`src/rtl/dpll_decision_trail_if.sv`:
```
// Signal bundle between the DPLL decision/trail stage, the literal picker,
// the propagation unit and the search controller.
interface dpll_decision_trail_if #(
    parameter int WIDTH = 8,
    parameter int N     = 256
);
    logic [WIDTH-1:0] cand_val;
    logic             cand_valid;
    logic             pick_ena;
    logic             decide_req;
    logic             imp_valid;
    logic [WIDTH-1:0] imp_var;
    logic             imp_pol;
    logic             bt_req;
    logic [N-1:0]     lit_assigned;
    logic [N-1:0]     lit_value;
    logic [WIDTH-1:0] dec_level;
    logic             dec_done;
    logic [WIDTH-1:0] dec_var;
    logic             dec_pol;
    logic             all_assigned;
    logic             bt_done;
    logic             unsat;

    modport slave (
        input  cand_val, cand_valid, decide_req, imp_valid, imp_var, imp_pol, bt_req,
        output pick_ena, lit_assigned, lit_value, dec_level, dec_done, dec_var, dec_pol,
               all_assigned, bt_done, unsat
    );

    modport master (
        output cand_val, cand_valid, decide_req, imp_valid, imp_var, imp_pol, bt_req,
        input  pick_ena, lit_assigned, lit_value, dec_level, dec_done, dec_var, dec_pol,
               all_assigned, bt_done, unsat
    );
endinterface

```
`src/rtl/dpll_decision_trail.sv`:
```
// DPLL decision/trail stage: commits picker candidates, records implications and
// backtracks chronologically. Define PHASE_SAVE_EN to reuse saved phases as decision polarity.
module dpll_decision_trail #(
    parameter int WIDTH = 8,
    parameter int N     = 256
) (
    input  logic                 clk,
    input  logic                 rst,
    dpll_decision_trail_if.slave bus
);
    localparam logic [WIDTH-1:0] ONE      = WIDTH'(1);
    localparam logic [WIDTH-1:0] FULL_CNT = WIDTH'(N - 1);

    typedef enum logic [1:0] {
        IDLE,
        SEARCH,
        BT_POP
    } state_t;

    state_t state, state_nx;

    logic [WIDTH-1:0] trail_var  [N];
    logic             trail_dec  [N];
    logic             trail_flip [N];

    logic [WIDTH-1:0] sp;
    logic [WIDTH-1:0] assigned_cnt;
    logic [WIDTH-1:0] dec_level;
    logic [WIDTH-1:0] dec_var;
    logic [N-1:0]     lit_assigned;
    logic [N-1:0]     lit_value;
    logic             dec_pol;
    logic             dec_done;
    logic             bt_done;
    logic             unsat;
    logic             all_assigned;

    logic [WIDTH-1:0] top_idx;
    logic [WIDTH-1:0] top_var;
    logic             top_dec;
    logic             top_flip;
    logic             cand_ok;
    logic             imp_ok;
    logic             commit_pol;

    logic do_commit;
    logic do_imp;
    logic do_pop;
    logic do_flip;
    logic set_unsat;

    assign top_idx      = sp - ONE;
    assign top_var      = trail_var[top_idx];
    assign top_dec      = trail_dec[top_idx];
    assign top_flip     = trail_flip[top_idx];
    assign all_assigned = (assigned_cnt == FULL_CNT);

`ifdef PHASE_SAVE_EN
    logic [N-1:0] saved_phase;
    assign commit_pol = saved_phase[bus.cand_val];
`else
    assign commit_pol = 1'b0;
`endif

    always_ff @(posedge clk) begin
        if (rst) state <= IDLE;
        else     state <= state_nx;
    end

    always_comb begin
        // NOTE: every output of this block gets a default first, so no path can infer a latch.
        state_nx  = state;
        do_commit = 1'b0;
        do_imp    = 1'b0;
        do_pop    = 1'b0;
        do_flip   = 1'b0;
        set_unsat = 1'b0;
        cand_ok   = (bus.cand_val != '0) && !lit_assigned[bus.cand_val];
        imp_ok    = (bus.imp_var != '0) && !lit_assigned[bus.imp_var];

        case (state)
            IDLE: begin
                // bt_req > imp_valid > decide_req; losers are dropped, and unsat freezes everything
                if (!unsat) begin
                    if (bus.bt_req) begin
                        state_nx  = BT_POP;
                        set_unsat = (sp == '0);
                    end else if (bus.imp_valid) begin
                        do_imp = imp_ok;
                    end else if (bus.decide_req && !all_assigned) begin
                        state_nx = SEARCH;
                    end
                end
            end
            SEARCH: begin
                if (bus.cand_valid && cand_ok) begin
                    do_commit = 1'b1;
                    state_nx  = IDLE;
                end
            end
            BT_POP: begin
                if (sp == '0) begin
                    set_unsat = 1'b1;
                    state_nx  = IDLE;
                end else if (top_dec && !top_flip) begin
                    do_flip  = 1'b1;
                    state_nx = IDLE;
                end else begin
                    do_pop = 1'b1;
                    if (sp == ONE) begin
                        set_unsat = 1'b1;
                        state_nx  = IDLE;
                    end
                end
            end
            default: state_nx = IDLE;
        endcase
    end

    // NOTE: the trail is plain storage qualified by sp, so it is deliberately left out of reset.
    always_ff @(posedge clk) begin
        if (do_commit) begin
            trail_var[sp]  <= bus.cand_val;
            trail_dec[sp]  <= 1'b1;
            trail_flip[sp] <= 1'b0;
        end else if (do_imp) begin
            trail_var[sp]  <= bus.imp_var;
            trail_dec[sp]  <= 1'b0;
            trail_flip[sp] <= 1'b0;
        end else if (do_flip) begin
            trail_flip[top_idx] <= 1'b1;
        end
    end

    always_ff @(posedge clk) begin
        if (rst) begin
            sp           <= '0;
            assigned_cnt <= '0;
            dec_level    <= '0;
            dec_var      <= '0;
            dec_pol      <= 1'b0;
            lit_assigned <= '0;
            lit_value    <= '0;
            dec_done     <= 1'b0;
            bt_done      <= 1'b0;
            unsat        <= 1'b0;
        end else begin
            // NOTE: non-blocking assignments keep every register update tied to values from before the edge.
            dec_done <= do_commit;
            bt_done  <= do_flip;
            if (set_unsat) unsat <= 1'b1;

            if (do_commit) begin
                lit_assigned[bus.cand_val] <= 1'b1;
                lit_value[bus.cand_val]    <= commit_pol;
                sp           <= sp + ONE;
                assigned_cnt <= assigned_cnt + ONE;
                dec_level    <= dec_level + ONE;
                dec_var      <= bus.cand_val;
                dec_pol      <= commit_pol;
            end

            if (do_imp) begin
                lit_assigned[bus.imp_var] <= 1'b1;
                lit_value[bus.imp_var]    <= bus.imp_pol;
                sp           <= sp + ONE;
                assigned_cnt <= assigned_cnt + ONE;
            end

            if (do_pop) begin
                lit_assigned[top_var] <= 1'b0;
                sp           <= sp - ONE;
                assigned_cnt <= assigned_cnt - ONE;
                if (top_dec) dec_level <= dec_level - ONE;
            end

            // The flipped decision keeps its level; only its value and the flip mark change
            if (do_flip) begin
                lit_value[top_var] <= ~lit_value[top_var];
                dec_var <= top_var;
                dec_pol <= ~lit_value[top_var];
            end
        end
    end

`ifdef PHASE_SAVE_EN
    always_ff @(posedge clk) begin
        if (rst)         saved_phase          <= '0;
        else if (do_pop) saved_phase[top_var] <= lit_value[top_var];
    end
`endif

    assign bus.pick_ena     = (state == SEARCH);
    assign bus.lit_assigned = lit_assigned;
    assign bus.lit_value    = lit_value;
    assign bus.dec_level    = dec_level;
    assign bus.dec_done     = dec_done;
    assign bus.dec_var      = dec_var;
    assign bus.dec_pol      = dec_pol;
    assign bus.all_assigned = all_assigned;
    assign bus.bt_done      = bt_done;
    assign bus.unsat        = unsat;
endmodule

```
`src/flat_wrapper.sv`:
```
// flat-port wrapper written by rule: the top's interface ports become plain ports
module dpll_decision_trail_flat 
#(
    parameter int WIDTH = 8,
    parameter int N     = 256
)
  (clk, rst, bus_cand_val, bus_cand_valid, bus_decide_req, bus_imp_valid, bus_imp_var, bus_imp_pol, bus_bt_req, bus_pick_ena, bus_lit_assigned, bus_lit_value, bus_dec_level, bus_dec_done, bus_dec_var, bus_dec_pol, bus_all_assigned, bus_bt_done, bus_unsat);
  dpll_decision_trail_if #(.WIDTH(WIDTH), .N(N)) bus_i ();
  input  logic clk;
  input  logic rst;
  input wire logic [$bits(bus_i.cand_val)-1:0] bus_cand_val;
  input wire logic [$bits(bus_i.cand_valid)-1:0] bus_cand_valid;
  input wire logic [$bits(bus_i.decide_req)-1:0] bus_decide_req;
  input wire logic [$bits(bus_i.imp_valid)-1:0] bus_imp_valid;
  input wire logic [$bits(bus_i.imp_var)-1:0] bus_imp_var;
  input wire logic [$bits(bus_i.imp_pol)-1:0] bus_imp_pol;
  input wire logic [$bits(bus_i.bt_req)-1:0] bus_bt_req;
  output wire logic [$bits(bus_i.pick_ena)-1:0] bus_pick_ena;
  output wire logic [$bits(bus_i.lit_assigned)-1:0] bus_lit_assigned;
  output wire logic [$bits(bus_i.lit_value)-1:0] bus_lit_value;
  output wire logic [$bits(bus_i.dec_level)-1:0] bus_dec_level;
  output wire logic [$bits(bus_i.dec_done)-1:0] bus_dec_done;
  output wire logic [$bits(bus_i.dec_var)-1:0] bus_dec_var;
  output wire logic [$bits(bus_i.dec_pol)-1:0] bus_dec_pol;
  output wire logic [$bits(bus_i.all_assigned)-1:0] bus_all_assigned;
  output wire logic [$bits(bus_i.bt_done)-1:0] bus_bt_done;
  output wire logic [$bits(bus_i.unsat)-1:0] bus_unsat;
  assign bus_i.cand_val = bus_cand_val;
  assign bus_i.cand_valid = bus_cand_valid;
  assign bus_i.decide_req = bus_decide_req;
  assign bus_i.imp_valid = bus_imp_valid;
  assign bus_i.imp_var = bus_imp_var;
  assign bus_i.imp_pol = bus_imp_pol;
  assign bus_i.bt_req = bus_bt_req;
  assign bus_pick_ena = bus_i.pick_ena;
  assign bus_lit_assigned = bus_i.lit_assigned;
  assign bus_lit_value = bus_i.lit_value;
  assign bus_dec_level = bus_i.dec_level;
  assign bus_dec_done = bus_i.dec_done;
  assign bus_dec_var = bus_i.dec_var;
  assign bus_dec_pol = bus_i.dec_pol;
  assign bus_all_assigned = bus_i.all_assigned;
  assign bus_bt_done = bus_i.bt_done;
  assign bus_unsat = bus_i.unsat;
  dpll_decision_trail #(.WIDTH(WIDTH), .N(N)) u_core (.clk(clk), .rst(rst), .bus(bus_i));
endmodule
```
`config.mk`:
```
export PLATFORM = asap7
export DESIGN_NAME = dpll_decision_trail_flat
export DESIGN_NICKNAME = d
export VERILOG_FILES = /design/src/rtl/dpll_decision_trail_if.sv /design/src/rtl/dpll_decision_trail.sv /design/src/flat_wrapper.sv
export SDC_FILE = /design/constraint.sdc
export NUM_CORES = 2
export LEC_CHECK = 0
export ABC_CLOCK_PERIOD_IN_PS = 1800
export BUFFER_PORTS_ARGS = -buffer_cell BUFx4_ASAP7_75t_R
export CORE_ASPECT_RATIO = 0.7
export CORE_MARGIN = 0.5
export CORE_UTILIZATION = 68
export CORNER = TC
export DETAILED_ROUTE_END_ITERATION = 6
export HOLD_SLACK_MARGIN = 10.0
export PLACE_DENSITY = 0.88
export SLEW_MARGIN = 0
export SYNTH_ARGS = -nofsm -noshare
export SYNTH_HDL_FRONTEND = slang
export SYNTH_SLANG_ARGS = --single-unit
export TNS_END_PERCENT = 30
```
`constraint.sdc`:
```
# times in ps, capacitances in fF
create_clock -name clk -period 1800 [get_ports clk]
set_input_delay 90 -clock clk [delete_from_list [all_inputs] [get_ports clk]]
set_output_delay 90 -clock clk [all_outputs]
set_load 1 [all_outputs]
```
==> out/metrics.yaml <==
clocking:
  clk_pin_slew_ps: 22
  clock_path_buffers: 4
  clock-sinks: 3110
  root_buffer: "BUFx16f"
  post-cts-setup-buffers: 0
  htree_levels: 4
  cts_buffers: 161
  clock_latency_ps: 141
  cts_tree: "built"
power:
  power.leakage_nw: 2360
  internal_power_mw: 5.87
  powerDensity_mw_per_mm2: 4600
  clkPwrFrac_pct: 15.8
  irDropWorstVdd_mv: 11.9
  p_sw_mw: 5.37
  seq_power_share_pct: 22.3
  combinationalPowerShare_pct: 61.9
  p_sw_share_pct: 47.7
timing:
  slew_violations: 521
  setup_tns_ps: 0
  worst_clock_skew_ps: 21.6
  rsz0062_at_grt: "false"
  setup_viol: 0
  finalCritPeriodShare_pct: 84.7
  fin_crit_ps: 1525
  worst_pin_slew_ps: 522
  finalHoldViolCount: 0
  relSlewSlack_pct: -63.1
  clock.fmax_ghz: 0.656
logic_synthesis:
  ys_warn_count: 1
  ys_types: 50
  synth.avg_cell_area_sq_um: 0.122
  ys_seq_elements: 3110
  syn_area_sq_mm: 0.00241
  ys.flop_type: "DFFHQNx1"
  ys_async_sr_fraction_pct: 0
  synth_top_area_cell: "DFFHQNx1"
  netlist_instances: 19803
  synth_top_area_share_pct: 37.6
  syn_nets: 19827
  ys_seq_area_share_pct: 37.6
  synthTopCellsByArea: "DFFHQNx1 38%, NAND2x1 14%, OA21x2 11%"
final_layout:
  antenna_cells: 0
  nets: 18744
  filler_cell_count: 17233
  syn_to_final_growth_pct: 1.39
  regArea_sq_um: 907
  multi_input_area_sq_mm: 0.00127
  drive_above_1_share_pct: 33.9
  final_util_pct: 69.2
setup_path:
  path_class: "reg -> reg"
  max_stage_delay_ps: 159
  path_max_fanout: 187
  cpMaxStageDelayCell: "DFFHQNx3"
  end_kind: "flip-flop"
  critical_path_depth: 19
  cp_cell_sequence: "BUFx6f, BUFx10, BUFx3, NAND2x1, OA211x2, OR3x1, AND3x1, OAI21x1, AND4x1, AOI221x1, NOR2x1, OA211x2, OA211x2, AO221x1, OA21x2, AO211x2, OR5x1, BUFx6f, OA211x2"
  arrival_ps: 1650
  critPathTopFamily: "compound AO/OA/AOI/OAI gates"
  required_ps: 1925
  critPathLaunchType: "flip-flop"
  reg2reg_depth: 19
  path_common_cell: "OA211x2"
  worst-path-buf-inv: 4
outcome:
  status: "finished with violations"
  violations: "slew limit"
floorplan:
  num_rows: 184
  initial_utilization_pct: 68.3
  fp.dieW_microns: 72.2
  core_sq_mm: 0.00353
  io_pins: 557
  chipHeight_microns: 50.8
  dieArea_sq_mm: 0.00367
global_route:
  grt_pass1_vias: 153818
  grt-ovfl-total: 0
  grt_pass1_wl_microns: 100000
  groute.usage.overall_pct: 22.4
  grt_max_degree: 188
detailed_routing:
  wl_m4_microns: 17100
  m2_length_microns: 20500
  dr.max_layer_used: "M7"
  routedWlPerCell_microns: 3.72
  ant_nets: 0
  drt_pre_antenna_iters: 5
  wirelength_microns: 72100
  vias: 189542
  drtIter0Drc: 6756
  wl_m3_microns: 28600
  via_per_inst: 9.78
  drc: 0
run:
  cap_violations: 0
worst_hold_path:
  hold-path-cell-count: 5
  min_path_type: "in -> reg"
placed_design:
  io_buffers: 556
  gp_congestion: 0.831
  dp_hpwl_microns: 47300
-- metrics by stage --
step / cell area, sq um / hold WS, ps / setup WS [ps] / total power [mW] / instances
6_report: 2450 / 39.8 / 275 / 11.2 / 19390
5_1_grt: 2450 / 29.6 / 350 / 11.2 / 19390
4_1_cts: 2440 / 13.3 / 467 / 10.9 / 19388
3_5_place_dp: 2360 / 53.5 / 476 / 9.14 / 19104
3_3_place_gp: 2360 / 52.7 / 485 / 9.11 / 19104
2_1_floorplan: 2410 / 50.9 / 1045 / 9.05 / 19803
-- placed cells by master (no fill, tap or decap), types with 9 or more instances in the layout --
master | synthesis | final
INVx1 | 1964 | 1960
OA211x2 | 1677 | 1677
OA21x2 | 2677 | 2677
OA222x2 | 79 | 79
OA31x2 | 20 | 20
AOI22x1 | 161 | 161
NOR2x1 | 325 | 325
INVx3 | 0 | 18
BUFx2 | 1823 | 26
BUFx16f | 0 | 17
OA33x2 | 9 | 9
OAI21x1 | 154 | 154
AO32x1 | 87 | 87
AO33x2 | 13 | 13
AND3x1 | 543 | 543
XNOR2x2 | 26 | 26
AO221x1 | 265 | 264
BUFx4f | 13 | 29
AO22x1 | 19 | 19
AND2x2 | 315 | 315
OR3x1 | 1124 | 1124
OAI22x1 | 84 | 84
DFFHQNx1 | 3110 | 3107
BUFx6f | 8 | 34
NAND2x1 | 3945 | 3945
BUFx10 | 0 | 40
AO222x2 | 33 | 33
BUFx24 | 0 | 157
AND4x1 | 38 | 38
BUFx3 | 163 | 151
AO21x2 | 0 | 9
AOI21x1 | 82 | 82
AO211x2 | 29 | 29
OR5x1 | 11 | 11
OA22x2 | 32 | 32
OR4x1 | 44 | 44
AO21x1 | 479 | 470
OR2x2 | 391 | 391
NAND3x1 | 15 | 15
BUFx4 | 2 | 553
-- repair_timing --
action                    CTS  global route
hold endpoints to repair   59             0
gates resized for setup     0             0
hold buffers                5             0
-- layer usage --
metal,GRT usage [%],vias to the layer above
M7,0.169,-
M6,6.64,61
M5,4.84,886
M4,14.9,3849
M3,37.2,22566
M2,50.7,97836
M1,-,64344
-- sequential cells by signal, summed over array words and instances, names as in the netlist --
register / count
u_core.trail_dec: 256
u_core.sp: 8
u_core.bus.lit_value: 256
u_core.bus.dec_var: 8
u_core.bus.dec_level: 8
u_core.bus.dec_pol: 1
u_core.assigned_cnt: 8
u_core.state: 2
u_core.trail_var: 2048
u_core.bus.dec_done: 1
u_core.bus.unsat: 1
u_core.trail_flip: 256
u_core.bus.bt_done: 1
u_core.bus.lit_assigned: 256
-- worst register-to-register path, delay by kind of cell (launching register included) --
family                 cells  stage delay [ps]
and+or+nand+nor            6              333
AOI/OAI and AO/OA          9              486
DFF                        1              159
buffers and inverters      4              537
-- cells by family after synthesis --
group,after synthesis,synth area share (%)
compound gates,5921,27.7
flops,3110,37.6
buf+inv,3976,9.80
simple gates,6763,24.7
fa+ha+maj,1,0.00846
xor+xnor,32,0.214
-- power groups by stage --
| stage | sequential (mW) | clock [mW] | combinational [mW] |
|---|---|---|---|
| 6_report | 2.51 | 1.78 | 6.95 |
| 3_5_place_dp | 2.58 | 0 | 6.56 |
| 4_1_cts | 2.52 | 1.76 | 6.58 |
| 3_3_place_gp | 2.58 | 0 | 6.53 |
| 2_1_floorplan | 2.55 | 0 | 6.50 |
| 5_1_grt | 2.52 | 1.82 | 6.87 |
-- worst paths after layout --
path | to | slack, ps | startpoint
worst max-delay path | u_core.bus.lit_value[213]$_SDFF_PP0_ | 275 | u_core.sp[1]$_SDFFE_PP0P_
worst min-delay path | u_core.state[1]$_SDFFE_PP0P_ | 40 | bus_bt_req
worst max register to register | u_core.bus.lit_value[213]$_SDFF_PP0_ | 275 | u_core.sp[1]$_SDFFE_PP0P_
worst min register to register | u_core.trail_flip[67]$_DFFE_PP_ | 53 | u_core.trail_flip[67]$_DFFE_PP_
-- cell usage after synthesis (4+ instances only) --
library cell / n
AND2x2: 315
AND3x1: 543
AND3x2: 4
AND4x1: 38
AO211x2: 29
AO21x1: 479
AO221x1: 265
AO222x2: 33
AO22x1: 19
AO31x2: 6
AO32x1: 87
AO33x2: 13
AOI211x1: 8
AOI21x1: 82
AOI221x1: 5
AOI22x1: 161
BUFx2: 1823
BUFx3: 163
BUFx4f: 13
BUFx6f: 8
DFFHQNx1: 3110
INVx1: 1964
NAND2x1: 3945
NAND3x1: 15
NOR2x1: 325
OA211x2: 1677
OA21x2: 2677
OA222x2: 79
OA22x2: 32
OA31x2: 20
OA33x2: 9
OAI21x1: 154
OAI22x1: 84
OR2x2: 391
OR3x1: 1124
OR4x1: 44
OR5x1: 11
XNOR2x2: 26
XOR2x2: 4
-- area by class of cell --
type / instances / share of cell area, %
multi-input cells: 12717 / 51.9
flip-flops and latches: 3110 / 37.1
clock buffers: 245 / 3.39
inverters: 1966 / 3.53
clock inverters: 34 / 0.197
well taps: 554 / 0.661
repair buffers: 764 / 3.26
(Power assumes the default switching activity.)
